### src/rtl/app_req_master.sv
// app_req_master: issues one SDRAM controller burst per command.
// Writes drive seed+beat data; reads check returned data against the same pattern.
// Ports:
//   sdram_clk, reset          : clock, synchronous active-high reset
//   cmd_valid/ready, cmd_*    : command handshake, direction, address, length, seed
//   app_req*, app_req_ack     : controller request and acknowledge
//   app_wr_*, app_rd_*        : write data and enables, read data and valid
//   app_last_rd, app_last_wr  : controller end-of-burst markers
//   done, tmo                 : one-cycle completion pulse, timeout flag
//   err_cnt, err_clr          : saturating read-mismatch count and its clear
module app_req_master #(
  parameter int APP_AW = 26,
  parameter int APP_RW = 9,
  parameter int APP_DW = 32,
  parameter int APP_BW = 4,
  parameter int TMO_W  = 12
) (
  input  logic              sdram_clk,
  input  logic              reset,
  input  logic              cmd_valid,
  output logic              cmd_ready,
  input  logic              cmd_wr_n,
  input  logic [APP_AW-1:0] cmd_addr,
  input  logic [APP_RW-1:0] cmd_len,
  input  logic [APP_DW-1:0] cmd_seed,
  output logic              app_req,
  output logic [APP_AW-1:0] app_req_addr,
  output logic [APP_RW-1:0] app_req_len,
  output logic              app_req_wr_n,
  output logic              app_req_wrap,
  output logic [APP_DW-1:0] app_wr_data,
  output logic [APP_BW-1:0] app_wr_en_n,
  input  logic              app_req_ack,
  input  logic              app_wr_next_req,
  input  logic              app_rd_valid,
  input  logic [APP_DW-1:0] app_rd_data,
  input  logic              app_last_rd,
  input  logic              app_last_wr,
  output logic              done,
  output logic              tmo,
  output logic [15:0]       err_cnt,
  input  logic              err_clr
);

  typedef enum logic [2:0] {
    ST_IDLE,
    ST_REQ,
    ST_WDATA,
    ST_RDATA,
    ST_DONE
  } state_t;

  // Expiry fires on the (2^TMO_W-1)th consecutive idle cycle.
  localparam logic [TMO_W-1:0] WD_LAST =
    {{(TMO_W-1){1'b1}}, 1'b0};

  state_t              r_state;
  logic                r_wr_n;
  logic [APP_AW-1:0]   r_addr;
  logic [APP_RW-1:0]   r_len;
  logic [APP_RW-1:0]   r_beat;
  logic [APP_DW-1:0]   r_pat;
  logic [TMO_W-1:0]    r_wd;
  logic                r_app_req;
  logic                r_done;
  logic                r_tmo;
  logic [15:0]         r_err;

  logic                w_busy;
  logic                w_wr_beat;
  logic                w_rd_beat;
  logic                w_kick;
  logic                w_wd_exp;
  logic                w_mis;
  logic [APP_RW:0]     w_beat_nxt;
  logic                w_beat_end;

  assign w_busy = (r_state == ST_REQ) ||
                  (r_state == ST_WDATA) ||
                  (r_state == ST_RDATA);

  assign w_wr_beat = app_wr_next_req && !r_wr_n &&
                     ((r_state == ST_REQ) ||
                      (r_state == ST_WDATA));

  assign w_rd_beat = app_rd_valid &&
                     (r_state == ST_RDATA);

  assign w_kick = ((r_state == ST_REQ) && app_req_ack) ||
                  w_wr_beat || w_rd_beat;

  assign w_wd_exp = w_busy && !w_kick &&
                    (r_wd == WD_LAST);

  // r_pat always equals seed + beat_idx.
  assign w_mis = w_rd_beat && (app_rd_data != r_pat);

  assign w_beat_nxt = {1'b0, r_beat} + 1'b1;
  assign w_beat_end = (w_beat_nxt == {1'b0, r_len});

  always_ff @(posedge sdram_clk) begin
    if (reset) begin
      r_state   <= ST_IDLE;
      r_wr_n    <= 1'b0;
      r_addr    <= '0;
      r_len     <= '0;
      r_beat    <= '0;
      r_pat     <= '0;
      r_wd      <= '0;
      r_app_req <= 1'b0;
      r_done    <= 1'b0;
      r_tmo     <= 1'b0;
      r_err     <= '0;
    end else begin
      r_done <= 1'b0;

      if (err_clr)
        r_err <= '0;
      else if (w_mis && (r_err != 16'hFFFF))
        r_err <= r_err + 1'b1;

      if (w_busy)
        r_wd <= w_kick ? '0 : r_wd + 1'b1;

      if (w_wr_beat || w_rd_beat) begin
        r_beat <= r_beat + 1'b1;
        r_pat  <= r_pat + 1'b1;
      end

      unique case (r_state)
        ST_IDLE: begin
          if (cmd_valid) begin
            r_wr_n    <= cmd_wr_n;
            r_addr    <= cmd_addr;
            r_len     <= cmd_len;
            r_beat    <= '0;
            r_pat     <= cmd_seed;
            r_wd      <= '0;
            r_tmo     <= 1'b0;
            r_app_req <= (cmd_len != '0);
            r_state   <= (cmd_len == '0) ?
                         ST_DONE : ST_REQ;
          end
        end
        ST_REQ: begin
          if (w_wd_exp) begin
            r_app_req <= 1'b0;
            r_tmo     <= 1'b1;
            r_state   <= ST_DONE;
          end else if (app_req_ack) begin
            r_app_req <= 1'b0;
            r_state   <= r_wr_n ? ST_RDATA : ST_WDATA;
          end
        end
        ST_WDATA: begin
          // Beats may already be complete if the
          // controller pulled them before acking.
          if (w_wd_exp) begin
            r_tmo   <= 1'b1;
            r_state <= ST_DONE;
          end else if ((w_wr_beat && w_beat_end) ||
                       app_last_wr ||
                       (r_beat == r_len)) begin
            r_state <= ST_DONE;
          end
        end
        ST_RDATA: begin
          if (w_wd_exp) begin
            r_tmo   <= 1'b1;
            r_state <= ST_DONE;
          end else if (w_rd_beat &&
                       (w_beat_end || app_last_rd)) begin
            r_state <= ST_DONE;
          end
        end
        ST_DONE: begin
          r_done  <= 1'b1;
          r_state <= ST_IDLE;
        end
        default: r_state <= ST_IDLE;
      endcase
    end
  end

  assign cmd_ready    = (r_state == ST_IDLE);
  assign app_req      = r_app_req;
  assign app_req_addr = r_addr;
  assign app_req_len  = r_len;
  assign app_req_wr_n = r_wr_n;
  assign app_req_wrap = 1'b0;
  assign app_wr_data  = r_pat;
  assign app_wr_en_n  = '0;
  assign done         = r_done;
  assign tmo          = r_tmo;
  assign err_cnt      = r_err;

endmodule
### config.mk
export PLATFORM = asap7
export DESIGN_NAME = app_req_master
export DESIGN_NICKNAME = d
export VERILOG_FILES = /design/src/rtl/app_req_master.sv
export SDC_FILE = /design/constraint.sdc
export NUM_CORES = 1
export LEC_CHECK = 0
export BUFFER_PORTS_ARGS = -buffer_cell BUFx2_ASAP7_75t_R
export CAP_MARGIN = 20
export CORE_UTILIZATION = 54
export CORNER = BC
export CTS_CLUSTER_DIAMETER = 8
export CTS_CLUSTER_SIZE = 10
export DETAILED_ROUTE_END_ITERATION = 10
export PLACE_DENSITY_LB_ADDON = 0.08
export SLEW_MARGIN = 0
export SYNTH_ARGS = -nofsm -noshare
export SYNTH_HDL_FRONTEND = slang
export SYNTH_SLANG_ARGS = --single-unit
### constraint.sdc
# times in ps, capacitances in fF
create_clock -name sdram_clk -period 350 [get_ports sdram_clk]
set_input_delay 0 -clock sdram_clk [delete_from_list [all_inputs] [get_ports sdram_clk]]
set_output_delay 0 -clock sdram_clk [all_outputs]
set_load 1 [all_outputs]
### asap7_excerpts/config.mk
# From asap7/config.mk (excerpt)
# A value set with ?= is a default, which the design's own settings replace.
export DONT_USE_CELLS          = *x1p*_ASAP7* *xp*_ASAP7*
export DONT_USE_CELLS          += SDF* ICG*
export MIN_ROUTING_LAYER       ?= M2
export MIN_CLK_ROUTING_LAYER   ?= M4
export MAX_ROUTING_LAYER       ?= M7
### asap7_excerpts/tech.lef
# From asap7/lef/asap7_tech_1x_201209.lef (excerpt)
LAYER M1
  TYPE ROUTING ;
  DIRECTION VERTICAL ;
  PITCH 0.036 ;
  WIDTH 0.018 ;
END M1
LAYER M2
  TYPE ROUTING ;
  DIRECTION HORIZONTAL ;
  WIDTH 0.018 ;
  PITCH 0.045 0.036 ;
END M2
LAYER M3
  TYPE ROUTING ;
  DIRECTION VERTICAL ;
  PITCH 0.036 ;
  WIDTH 0.018 ;
END M3
LAYER M4
  TYPE ROUTING ;
  DIRECTION HORIZONTAL ;
  PITCH 0.048 ;
  WIDTH 0.024 ;
END M4
LAYER M5
  TYPE ROUTING ;
  DIRECTION VERTICAL ;
  PITCH 0.048 ;
  WIDTH 0.024 ;
END M5
LAYER M6
  TYPE ROUTING ;
  DIRECTION HORIZONTAL ;
  PITCH 0.064 ;
  WIDTH 0.032 ;
END M6
LAYER M7
  TYPE ROUTING ;
  DIRECTION VERTICAL ;
  PITCH 0.064 ;
  WIDTH 0.032 ;
  TYPE ROUTING ;
  DIRECTION VERTICAL ;
END M7
# From asap7/lef/asap7sc7p5t_28_R_1x_220121a.lef (excerpt)
SITE asap7sc7p5t
  CLASS CORE ;
  SIZE 0.054 BY 0.270 ;
END asap7sc7p5t
### asap7_excerpts/setRC.tcl
# From asap7/setRC.tcl (excerpt)
# Resistance in kohm and capacitance in fF, per um of wire. Final timing uses extracted values instead.
set_layer_rc -layer M2 -resistance 4.62311E-02 -capacitance 1.84542E-01
set_layer_rc -layer M3 -resistance 3.63251E-02 -capacitance 1.53955E-01
set_layer_rc -layer M4 -resistance 2.03083E-02 -capacitance 1.89434E-01
set_layer_rc -layer M5 -resistance 1.93005E-02 -capacitance 1.71593E-01
set_layer_rc -layer M6 -resistance 1.18619E-02 -capacitance 1.76146E-01
set_layer_rc -layer M7 -resistance 1.25311E-02 -capacitance 1.47030E-01
set_wire_rc -signal -resistance 3.23151E-02 -capacitance 1.73323E-01
set_wire_rc -clock -resistance 5.13971E-02 -capacitance 1.44549E-01
### asap7_excerpts/cells.lib
/* Parts of the Liberty data used for synthesis and timing (excerpt, values as in the source).
   Cells: for some kinds of gate, the type with the most instances after synthesis of run 1. It also
   covers part of the worst setup path after layout of run 1. Some of that path's arcs have their
   delay table, in full. Where several tables fit an arc's edges, the slowest sets its delay; tables
   that set no delay on this path are left out. Units and nominal conditions, the same in each file,
   are given once. Other cells, attributes and tables are omitted. */
/* asap7/lib/NLDM/asap7sc7p5t_INVBUF_RVT_FF_nldm_220122.lib.gz */
library (asap7sc7p5t_INVBUF_RVT_FF_nldm_211120) {
  delay_model : table_lookup;
  capacitive_load_unit (1,ff);
  leakage_power_unit : "1pW";
  time_unit : "1ps";
  voltage_unit : "1V";
  input_threshold_pct_fall : 50;
  input_threshold_pct_rise : 50;
  nom_temperature : 0;
  nom_voltage : 0.77;
  output_threshold_pct_fall : 50;
  output_threshold_pct_rise : 50;
  slew_lower_threshold_pct_fall : 10;
  slew_lower_threshold_pct_rise : 10;
  slew_upper_threshold_pct_fall : 90;
  slew_upper_threshold_pct_rise : 90;
  operating_conditions (PVT_0P77V_0C) {
    process : 1;
    temperature : 0;
    voltage : 0.77;
  }
  cell (INVx1_ASAP7_75t_R) {
    area : 0.04374;
    leakage_power () {
      value : 32.6162;
    }
    pin (Y) {
      direction : output;
      function : "!A";
      max_capacitance : 46.08;
    }
    pin (A) {
      direction : input;
      capacitance : 0.683716;
    }
  }
}
/* asap7/lib/NLDM/asap7sc7p5t_SIMPLE_RVT_FF_nldm_211120.lib.gz */
library (asap7sc7p5t_SIMPLE_RVT_FF_nldm_250407) {
  lu_table_template (delay_template_7x7) {
    variable_1 : input_net_transition;
    variable_2 : total_output_net_capacitance;
  }
  cell (OR2x2_ASAP7_75t_R) {
    area : 0.08748;
    cell_leakage_power : 106.799;
    leakage_power () {
      value : 106.799;
    }
    pin (Y) {
      direction : output;
      function : "(A) + (B)";
      max_capacitance : 92.16;
    }
    pin (A) {
      direction : input;
      capacitance : 0.574119;
    }
    pin (B) {
      direction : input;
      capacitance : 0.572042;
    }
  }
  cell (OR4x1_ASAP7_75t_R) {
    area : 0.10206;
    pin (Y) {
      direction : output;
      function : "(A) + (B) + (C) + (D)";
      max_capacitance : 46.08;
      timing () {
        related_pin : "C";
        timing_sense : positive_unate;
        timing_type : combinational;
        cell_fall (delay_template_7x7) {
          index_1 ("5, 10, 20, 40, 80, 160, 320");
          index_2 ("0.72, 1.44, 2.88, 5.76, 11.52, 23.04, 46.08");
          values ( \
            "25.011, 27.8934, 32.5978, 40.5182, 54.6336, 81.568, 134.871", \
            "25.9044, 28.7735, 33.4832, 41.4054, 55.5268, 82.4623, 135.765", \
            "27.6714, 30.5369, 35.2469, 43.1719, 57.2928, 84.2386, 137.544", \
            "30.6466, 33.6204, 38.3894, 46.3987, 60.5524, 87.5018, 140.802", \
            "35.292, 38.3431, 43.2666, 51.441, 65.8672, 92.9728, 146.29", \
            "43.4682, 46.7068, 51.8352, 60.2463, 74.8031, 102.075, 155.58", \
            "58.0273, 61.5575, 67.1063, 75.9418, 90.8791, 118.162, 171.656" \
          );
        }
      }
    }
    pin (A) {
      direction : input;
      capacitance : 0.65693;
    }
    pin (B) {
      direction : input;
      capacitance : 0.613645;
    }
    pin (C) {
      direction : input;
      capacitance : 0.612334;
    }
    pin (D) {
      direction : input;
      capacitance : 0.630443;
    }
  }
  cell (XNOR2x2_ASAP7_75t_R) {
    area : 0.16038;
    pin (Y) {
      direction : output;
      function : "(A * B) + (!A * !B)";
      max_capacitance : 92.16;
      timing () {
        related_pin : "B";
        timing_sense : positive_unate;
        timing_type : combinational;
        when : "A";
        cell_fall (delay_template_7x7) {
          index_1 ("5, 10, 20, 40, 80, 160, 320");
          index_2 ("1.44, 2.88, 5.76, 11.52, 23.04, 46.08, 92.16");
          values ( \
            "18.5556, 21.1323, 25.3791, 32.741, 46.4499, 73.3183, 126.796", \
            "19.6256, 22.1997, 26.4508, 33.8155, 47.5385, 74.4036, 127.917", \
            "21.7624, 24.3224, 28.5867, 35.9604, 49.671, 76.5394, 130.043", \
            "25.3359, 27.9874, 32.3153, 39.7537, 53.5082, 80.3912, 133.878", \
            "30.6542, 33.412, 37.9114, 45.5117, 59.3799, 86.2842, 139.796", \
            "38.554, 41.5482, 46.2848, 54.0755, 68.0214, 95.04, 148.613", \
            "50.3182, 53.627, 58.7544, 66.9824, 81.3142, 108.373, 161.947" \
          );
        }
      }
    }
    pin (A) {
      direction : input;
      capacitance : 1.08224;
    }
    pin (B) {
      direction : input;
      capacitance : 1.01434;
    }
  }
}
/* asap7/lib/NLDM/asap7sc7p5t_SEQ_RVT_FF_nldm_220123.lib */
library (asap7sc7p5t_SEQ_RVT_FF_nldm_220123) {
  lu_table_template (delay_template_7x7) {
    variable_1 : input_net_transition;
    variable_2 : total_output_net_capacitance;
  }
  cell (DFFHQNx1_ASAP7_75t_R) {
    area : 0.2916;
    leakage_power () {
      value : 150.698;
    }
    pin (QN) {
      direction : output;
      function : "IQN";
      max_capacitance : 46.08;
      timing () {
        related_pin : "CLK";
        timing_sense : non_unate;
        timing_type : rising_edge;
        cell_fall (delay_template_7x7) {
          index_1 ("5, 10, 20, 40, 80, 160, 320");
          index_2 ("0.72, 1.44, 2.88, 5.76, 11.52, 23.04, 46.08");
          values ( \
            "32.221, 35.789, 41.5655, 50.4255, 65.2031, 92.4605, 145.878", \
            "33.746, 37.3171, 43.095, 51.954, 66.7169, 93.9906, 147.409", \
            "36.461, 40.0331, 45.8049, 54.6668, 69.46, 96.7046, 150.123", \
            "40.3932, 43.9543, 49.7248, 58.5865, 73.3693, 100.627, 154.045", \
            "45.564, 49.1282, 54.8955, 63.7651, 78.5317, 105.809, 159.231", \
            "52.3004, 55.8437, 61.6145, 70.4879, 85.2735, 112.537, 165.966", \
            "60.604, 64.1543, 69.9242, 78.7897, 93.5819, 120.861, 174.31" \
          );
        }
      }
    }
    pin (CLK) {
      direction : input;
      capacitance : 0.52201;
    }
    pin (D) {
      direction : input;
      capacitance : 0.62135;
    }
    ff (IQN,IQNN) {
      clocked_on : "CLK";
      next_state : "!D";
    }
  }
}
# Use of the excerpt's cells after synthesis of run 1

Cells by type:

| cell type                     | count | total area (µm²) |
|---|---|---|
| DFFHQNx1                      | 111   | 32.368 |
| INVx1                         | 101   | 4.418 |
| OR2x2                         | 56    | 4.899 |
| XNOR2x2                       | 35    | 5.613 |
| OR4x1                         | 18    | 1.837 |
| types not in the excerpt (28) | 402   | 41.218 |
| total                         | 723   | 90.352 |

# Cell delays on the worst setup path of the routed design of run 1

Extracted parasitics: loads include the wires, and delays are computed at the effective capacitance, not at the whole load.

Kind: register to register
Launch clock arrival: 49.5 ps

Arcs:

| cell type | timing arc | transitions  | wire delay to the input (ps) | slew at the input (ps) | fanout | load capacitance (fF) | cell delay (ps) | output arrival (ps) |
|---|---|---|---|---|---|---|---|---|
| DFFHQNx1  | CLK -> QN  | rise -> fall | 0.0                          | 22.5                   | 6      | 5.41                  | 53.8            | 103.4 |
| OR3x1     | B -> Y     | fall -> fall | 0.4                          | 38.0                   | 3      | 3.23                  | 33.4            | 137.1 |
| OR4x1     | C -> Y     | fall -> fall | 0.5                          | 21.9                   | 1      | 0.84                  | 28.4            | 166.0 |
| OR5x1     | E -> Y     | fall -> fall | 0.1                          | 11.0                   | 5      | 4.70                  | 45.8            | 211.9 |
| OR5x1     | E -> Y     | fall -> fall | 0.9                          | 33.9                   | 2      | 1.67                  | 39.4            | 252.1 |
| BUFx3     | A -> Y     | fall -> fall | 0.1                          | 17.2                   | 14     | 13.09                 | 25.3            | 277.6 |
| OR4x1     | D -> Y     | fall -> fall | 1.9                          | 27.3                   | 1      | 0.97                  | 29.6            | 309.1 |
| XNOR2x2   | B -> Y     | fall -> fall | 0.0                          | 11.8                   | 1      | 0.71                  | 18.7            | 327.8 |
| OA21x2    | A2 -> Y    | fall -> fall | 0.1                          | 7.2                    | 1      | 1.32                  | 17.3            | 345.1 |
| NOR2x1    | B -> Y     | fall -> rise | 0.2                          | 9.7                    | 1      | 0.72                  | 7.3             | 352.5 |
| BUFx2     | A -> Y     | rise -> rise | 0.1                          | 12.9                   | 1      | 0.71                  | 14.0            | 366.6 |

Arrival time: 366.6 ps
Required time: 393.7 ps
Slack: 27.0 ps

==> results of run 1 <==
-- worst reg2reg max path, stage by stage (launching register included) --
cell,delay [ps]
DFFHQNx1_ASAP7_75t_R,54
OR3x1_ASAP7_75t_R,34
OR4x1_ASAP7_75t_R,29
OR5x1_ASAP7_75t_R,46
OR5x1_ASAP7_75t_R,40
BUFx3_ASAP7_75t_R,25
OR4x1_ASAP7_75t_R,32
XNOR2x2_ASAP7_75t_R,19
OA21x2_ASAP7_75t_R,17
NOR2x1_ASAP7_75t_R,7
BUFx2_ASAP7_75t_R,14
-- report_power, final --
group | total, uW | switching, uW | internal (uW) | leakage [uW]
combinational | 853 | 370 | 482 | 0.0586
clock | 335 | 170 | 165 | 0.00210
sequential | 740 | 99.3 | 640 | 0.0181
-- worst max path at each step --
stage,start,end,slack [ps],depth (start not counted)
2_1_floorplan,app_wr_data[6]$_SDFF_PP0_,app_wr_data[25]$_SDFF_PP0_,49,8
3_3_place_gp,app_wr_data[6]$_SDFF_PP0_,app_wr_data[24]$_SDFF_PP0_,46,9
3_5_place_dp,app_wr_data[6]$_SDFF_PP0_,app_wr_data[21]$_SDFF_PP0_,41,9
4_1_cts,app_wr_data[6]$_SDFF_PP0_,app_wr_data[24]$_SDFF_PP0_,29,10
5_1_grt,app_wr_data[6]$_SDFF_PP0_,app_wr_data[24]$_SDFF_PP0_,20,10
6_report,app_wr_data[6]$_SDFF_PP0_,app_wr_data[24]$_SDFF_PP0_,27,10
-- layout make-up --
class	instances	share of cell area [%]
flip-flops and latches	111	26.8
inverters	101	3.66
clock buffers	12	1.68
clock inverters	3	0.278
well taps	94	2.27
repair buffers	389	23.6
multi-input cells	463	41.5
tie cells	5	0.181
-- cells in the mapped netlist, types with 3 or more instances --
cell type / instances / share of area [%]
AND2x2_ASAP7_75t_R: 36 / 3.5
AND3x1_ASAP7_75t_R: 42 / 4.1
AND4x1_ASAP7_75t_R: 12 / 1.4
AO21x1_ASAP7_75t_R: 16 / 1.5
AO32x1_ASAP7_75t_R: 10 / 1.3
AOI211x1_ASAP7_75t_R: 3 / 0.58
AOI21x1_ASAP7_75t_R: 3 / 0.39
BUFx2_ASAP7_75t_R: 45 / 3.6
DFFHQNx1_ASAP7_75t_R: 111 / 36
INVx1_ASAP7_75t_R: 101 / 4.9
NAND2x1_ASAP7_75t_R: 27 / 2.6
NOR2x1_ASAP7_75t_R: 17 / 1.6
NOR3x1_ASAP7_75t_R: 3 / 0.53
OA211x2_ASAP7_75t_R: 42 / 5.4
OA21x2_ASAP7_75t_R: 14 / 1.6
OAI21x1_ASAP7_75t_R: 22 / 2.8
OAI22x1_ASAP7_75t_R: 5 / 0.81
OR2x2_ASAP7_75t_R: 56 / 5.4
OR3x1_ASAP7_75t_R: 52 / 5.0
OR4x1_ASAP7_75t_R: 18 / 2.0
OR5x1_ASAP7_75t_R: 7 / 0.90
XNOR2x2_ASAP7_75t_R: 35 / 6.2
XOR2x2_ASAP7_75t_R: 33 / 5.9
-- registers in the layout, indices dropped and copies added (netlist names) --
name / count
tmo: 1
app_req_addr: 26
app_req_len: 9
r_state: 3
app_wr_data: 32
r_beat: 9
err_cnt: 16
app_req_wr_n: 1
r_wd: 12
app_req: 1
done: 1
-- per-stage QoR --
stage          setup slack, ps  power (uW)
2_1_floorplan             48.9        1370
3_3_place_gp              45.6        1520
3_5_place_dp              41.4        1530
4_1_cts                   29.2        1920
5_1_grt                   20.0        1980
6_report                  27.0        1930
-- kinds of logic after synthesis --
logic type | synth area share, %
simple gates | 27.4
other cells | 0.0484
buf+inv | 8.78
flops | 35.8
compound gates | 15.5
xor+xnor | 12.5
-- timing repair --
| item | in CTS | in global routing |
|---|---|---|
| endpoints found under the hold margin | 94 | 0 |
| setup buffers | 0 | 0 |
| hold buffers | 187 | 0 |
-- per-layer routing --
| layer | track usage (%) | vias up | wire (um) |
|---|---|---|---|
| M7 | 0 | - | 0 |
| M6 | 0 | 0 | 0 |
| M5 | 4.09 | 2 | 93 |
| M4 | 4.88 | 104 | 289 |
| M3 | 23.9 | 583 | 1060 |
| M2 | 26.6 | 4100 | 820 |
| M1 | - | 3114 | - |
==> run summary, run 1 <==
The run finished with clean final reports. The run gives 0 as the count of endpoints failing setup in the final report. For the final max-slew violation count, the log shows 0. Buffers inserted during clock tree synthesis total 9. The logs give 1 for the warning count from the yosys run and 2260 um for the final wirelength.

The run gives 0.0788 uW as the cell leakage power. The die is 14.9 um tall. The startpoint identified for the worst register-to-register timing path is app_wr_data[6]$_SDFF_PP0_. For the worst flop-to-flop path, the logic depth is 10. Dividing total power by cell area gives a power density of 16000 mW/mm^2.

Of the available clock period, the critical path in the final layout requires 92.3%. The area of the die is 223 um^2, and the post-CTS clock slew at the launch and capture registers of the worst setup and hold paths is 25 ps. The tools report the pin count of the biggest net entering global routing as 66. Static timing analysis puts the maximum clock frequency at 3100 MHz. For the worst setup path, the data required time is 394 ps.

The number of synthesized register bits was 111. The synthesized area per cell came out at 0.125 um^2. At the later pin of the worst-skew pair, clock insertion delay measures 51 ps. The count of instances resized after the clock tree is built is 0. For this run, asynchronously set or reset flops after synthesis account for 0%. Most common cell after layout, fill and taps aside: BUFx2_ASAP7_75t_R. Peak fanout along the critical path: 14. The H-tree was split into 3 levels. The number of cells on the worst hold path is 6, and the number of cells after detailed placement is 976. The clock net in this run drives a total of 111 sinks.

In the layout the commonest cells are 383 x BUFx2_ASAP7_75t_R, 111 x DFFHQNx1_ASAP7_75t_R, 101 x INVx1_ASAP7_75t_R. Dividing the detail-routed wire length by the instance count gives 1.92 um. Via count of the first global-routing pass: 7611. Cell at the slowest stage of the critical path: DFFHQNx1_ASAP7_75t_R. The number of I/O pins is 202, and the worst clock skew is 4.01 ps. The worst stage delay on the critical path is 54 ps.

For this run, the share of the core covered by cells in the final layout is 73.6%. For this run, design rule violations remaining after detail routing come to 0. Counting the fill cells in the layout gives 847.

Post-detailed-placement half-perimeter wirelength: 1580 um. The fraction of final layout cells with drive strength greater than 1 was 57.5%. Setup total negative slack on the finished layout was measured at 0 ps. In the routed layout, each cell is associated on average with a via count of 6.71. For the peak supply drop, the log shows 4930 uV. The logs give 1189 for the final net count and 367 ps for the data arrival time at the worst-slack endpoint. Endpoint of the worst hold path: err_cnt[7]$_SDFFE_PP0P_. The logs give 12.2% for the global-route usage over all layers and 0 for the total global routing overflow. The signal on the critical path passes through OR3x1 -> OR4x1 -> OR5x1 -> OR5x1 -> BUFx3 -> OR4x1 -> XNOR2x2 -> OA21x2 -> NOR2x1 -> BUFx2. The startpoint identified for the worst hold timing path is err_clr. Summing all multi-input logic gate instances after layout gives 50.0 um^2. After layout, the minimum clock period comes to 323 ps. In this run the core area contains 47 standard-cell rows.

In this run, distinct cell masters in the synthesized netlist total 33. The count of max-cap constraint violations is 0. In this run, the number of DRC markers left after iteration 0 of detailed routing was 230. The run gives 1178 as the final standard cell count with taps included and fillers excluded. The root buffer cell chosen for the clock tree is BUFx4_ASAP7_75t_R. Measured against its own limit, the worst slew margin works out to 63.3%. Dominant synthesized flop cell: DFFHQNx1_ASAP7_75t_R.

Chip width: 14.9 um. The critical path contains buffers and inverters numbering 2 combined. The netlist area before placement is 90.4 um^2, and the number of hold violations in the final report is 0.

TritonCTS built the clock tree. After routing the design area is 121 um^2. Sort of element at the start of the critical path: a flop.

The tools report the worst hold-check slack as 1.80 ps. The sequential cells in the finished layout cover a total of 32.4 um^2. The number of inserted diodes was 0; the post-detailed-placement cell area was 105 um^2. Sequential elements use 35.8% of the synthesized area. The start-to-end type of the worst setup path was reg2reg. The number of optimization iterations in the first detailed-route pass came out at 4. Synthesized instance count: 723.

The number of routed nets with antenna violations came out at 0. The kind of capture point of the worst setup path is a flop. The tools report the register-to-register path setup slack as 27 ps. The endpoint identified for the worst register-to-register timing path is app_wr_data[24]$_SDFF_PP0_. Buffers placed on the I/O ports in this run total 196. Compared with the post-synthesis result, the final layout area differs by 33.5%. The clock passes through at most 2 buffers. The tools report the first-pass GRT wire length as 3600 um. Setup repair after global routing left no endpoint under its margin.

At the pin with the least slew margin, the transition time is 118 ps. In this design, the largest share of critical-path delay is due to simple AND/OR/NAND/NOR gates. The effective utilization at floorplan is 55.2%.

At the end of routability-driven placement, the weighted congestion stood at 0.621. The routed layout has 7903 vias. The path class of the tightest hold or removal check is in2reg. The region available for standard cell placement spans 164 um^2.
Power figures use the tool's default switching activity.
==> run 2, diff against run 1 <==
--- a/config.mk
+++ b/config.mk
@@ -6,7 +6,7 @@
 export NUM_CORES = 1
 export LEC_CHECK = 0
 export BUFFER_PORTS_ARGS = -buffer_cell BUFx2_ASAP7_75t_R
-export CAP_MARGIN = 20
+export CORE_MARGIN = 2.5
 export CORE_UTILIZATION = 54
 export CORNER = BC
 export CTS_CLUSTER_DIAMETER = 8
==> run summary, run 2 (synthesis gave the netlist of run 1 again) <==
The post-detailed-placement half-perimeter wirelength is 1880 um (+19%). Hold buffer count at cts: 187 (unchanged). The fraction of M4 tracks used by global routing was 5.56% (+0.69 points). The number of inserted diodes came out at 0 (unchanged).

The tools report the total DRC errors in the routed layout as 0 (unchanged). The sort of element at the start of the critical path was a flop. Kind of capture point of the worst setup path: a flop. The number of buffer and inverter stages on the critical path was 2 (unchanged). The run finished with clean final reports.

The logs give 202 (unchanged) for the number of I/O pins and 0 (unchanged) for the final max-slew violation count. The logs give 1940 uW (+0.58%) for the total power consumption of the routed design and 2550 um (+13%) for the final wirelength. For the pin count of the biggest net entering global routing, the log shows 66 (unchanged).

The run gives 0 (unchanged) as the number of setup buffers added after CTS. The logs give 0 (unchanged) for the total global routing overflow and 55.4% (+0.23 points) for the effective utilization at floorplan. Grouping stages by cell kind, the critical path spends the most delay in simple AND/OR/NAND/NOR gates. The post-CTS clock slew at the launch and capture registers of the worst setup and hold paths was 25 ps (about the same). The tools report the number of H-tree levels as 3 (unchanged). The number of routed nets with antenna violations is 0 (unchanged), and the final net count is 1191 (+0.17%). The worst stage delay on the critical path was 54 ps (about the same); the DRC marker count from the first detailed-route iteration was 173 (-25%).

Compared with the post-synthesis result, the final layout area differs by 33.9%. The run gives 4.07 ps (+0.0661 ps) as the worst clock skew. In the layout the commonest cells are 383 x BUFx2_ASAP7_75t_R, 111 x DFFHQNx1_ASAP7_75t_R, 101 x INVx1_ASAP7_75t_R.

The run gives 51 ps (about the same) as the latest clock arrival within the worst-skew pair. In this run the most used layer during global routing was M2. The fraction of final layout cells with drive strength greater than 1 was 57.6% (+0.078 points).

For the number of placement rows, the log shows 47 (unchanged). The worst-case headroom to the max-slew limit was 64.6% (+1.3 points). For the weighted congestion at the end of routability-driven global placement, the log shows 0.604 (-2.6%). The peak fanout along the critical path came out at 14 (unchanged).

Required time of the worst setup path: 394 ps (about the same). The period utilization was 91.9% (-0.34 points); the global-route usage over all layers was 9.32% (-2.9 points). The tools report the count of endpoints failing setup in the final report as 0 (unchanged). The critical path goes through OR3x1 -> OR4x1 -> OR5x1 -> OR5x1 -> BUFx3 -> OR4x1 -> XNOR2x2 -> OA21x2 -> NOR2x1 -> BUFx2. Number of buffers added on ports: 196 (unchanged). The number of vias per cell was 6.72 (+0.15%); the detailed-route wire length per cell was 2.16 um (+13%). The start-to-end type of the worst setup path was reg2reg. The floorplan die height came out at 17.9 um (+20%). For the number of hold violations in the final report, the log shows 0 (unchanged). The classification of the worst-slack hold path is in2reg.

The tools report the count of instances resized after the clock tree is built as 0 (unchanged). The cell at the slowest stage of the critical path is DFFHQNx1_ASAP7_75t_R. The tools report the core area as 163 um^2 (-0.42%). The logs give 0 (unchanged) for the count of max-cap constraint violations and 3920 um (+8.8%) for the first-pass GRT wire length. Setup repair after global routing left no endpoint under its margin. The logs give 7717 (+1.4%) for the via count of the first global-routing pass and 0.0789 uW (+0.10%) for the cell leakage power.

For the TritonCTS buffer count, the log shows 9 (unchanged). The library cell used most frequently in the layout, excluding fill and tap cells, is BUFx2_ASAP7_75t_R. The tools report the number of optimization iterations in the first detailed-route pass as 4 (unchanged).

The power per cell area is 16000 mW/mm^2 (+0.32%). The achievable frequency was 3110 MHz (+0.37%). The measured slew at the worst slew-check pin is 113 ps (-4.32 ps). The number of fill cells is 816 (-3.7%). The peak supply drop came out at 6700 uV (+36%). The chip width came out at 17.9 um (+20%).

The run gives 17.4% (-6.4 points) as the M3 capacity usage during global routing. The final critical delay including setup and external delays is 322 ps (-1.19 ps). The data arrival time at the worst-slack endpoint came out at 366 ps (about the same). The routing usage on M2 is 19.3% (-7.3 points), and the area of the die is 322 um^2 (+44%). The tree is rooted in a BUFx4_ASAP7_75t_R. The final-layout setup total negative slack came out at 0 ps (unchanged). The total vias in the final route is 7928 (+0.32%). The tools report the number of sinks on the clock net as 111 (unchanged).

The run gives 2 (unchanged) as the maximum number of buffers from clock root to sink. Flip-flop count of the largest register, all copies and words added: 32 (unchanged). TritonCTS built the clock tree.
==> run 2: cell types whose count changed in the layout (fill, tap and decap cells not counted), sizes merged <==
cell,change
CKINVDC,+1
BUF,+2
INV,-1
==> run 2: layout make-up <==
type / count / area [um^2] / share of cell area, %
Tap cell: 94 / 2.74 / 2.27
Multi-Input combinational cell: 463 / 50.0 / 41.4
Sequential cell: 111 / 32.4 / 26.8
Clock inverter: 3 / 0.539 / 0.446
Inverter: 101 / 4.42 / 3.65
Timing Repair Buffer: 391 / 28.6 / 23.7
Clock buffer: 12 / 2.03 / 1.68
Tie cell: 5 / 0.219 / 0.181
==> run 2: stage by stage <==
step / setup slack [ps] / instance area, um^2 / hold slack [ps] / cells / utilization (%)
2_1_floorplan: 48.9 / 90.5 / 5.20 / 727 / -
3_3_place_gp: 46.3 / 105 / 17.3 / 978 / 64.2
3_5_place_dp: 42.2 / 105 / 17.3 / 978 / 64.2
4_1_cts: 30.7 / 121 / 0.462 / 1180 / 74.2
5_1_grt: 22.5 / 121 / 1.17 / 1180 / 74.2
6_report: 28.2 / 121 / 1.43 / 1180 / 74.2
==> run 2: worst paths after layout <==
path | start | slack (ps) | endpoint | cells after the start
max | app_wr_data[6]$_SDFF_PP0_ | 28 | app_wr_data[24]$_SDFF_PP0_ | 10
min | err_clr | 1 | err_cnt[7]$_SDFFE_PP0P_ | 6
max reg2reg | app_wr_data[6]$_SDFF_PP0_ | 28 | app_wr_data[24]$_SDFF_PP0_ | 10
min reg2reg | err_cnt[7]$_SDFFE_PP0P_ | 44 | err_cnt[7]$_SDFFE_PP0P_ | 1
==> run 2: per-layer routing <==
layer / routed length (um) / up-vias
M7: 0 / -
M6: 0 / 0
M3: 1110 / 601
M5: 135 / 2
M4: 392 / 108
M2: 908 / 4100
M1: - / 3117
==> run 2: worst reg2reg max path: stages (launching register included) <==
cell and delay, ps:
DFFHQNx1_ASAP7_75t_R 54, OR3x1_ASAP7_75t_R 33, OR4x1_ASAP7_75t_R 29, OR5x1_ASAP7_75t_R 46, OR5x1_ASAP7_75t_R 39, BUFx3_ASAP7_75t_R 25, OR4x1_ASAP7_75t_R 32, XNOR2x2_ASAP7_75t_R 19
OA21x2_ASAP7_75t_R 17, NOR2x1_ASAP7_75t_R 7, BUFx2_ASAP7_75t_R 14
==> run 2: power breakdown <==
| part | total (uW) | internal (uW) | switching, uW |
|---|---|---|---|
| registers | 739 | 640 | 98.9 |
| logic | 862 | 484 | 378 |
| clock network | 337 | 165 | 172 |
| total | 1940 | 1290 | 648 |
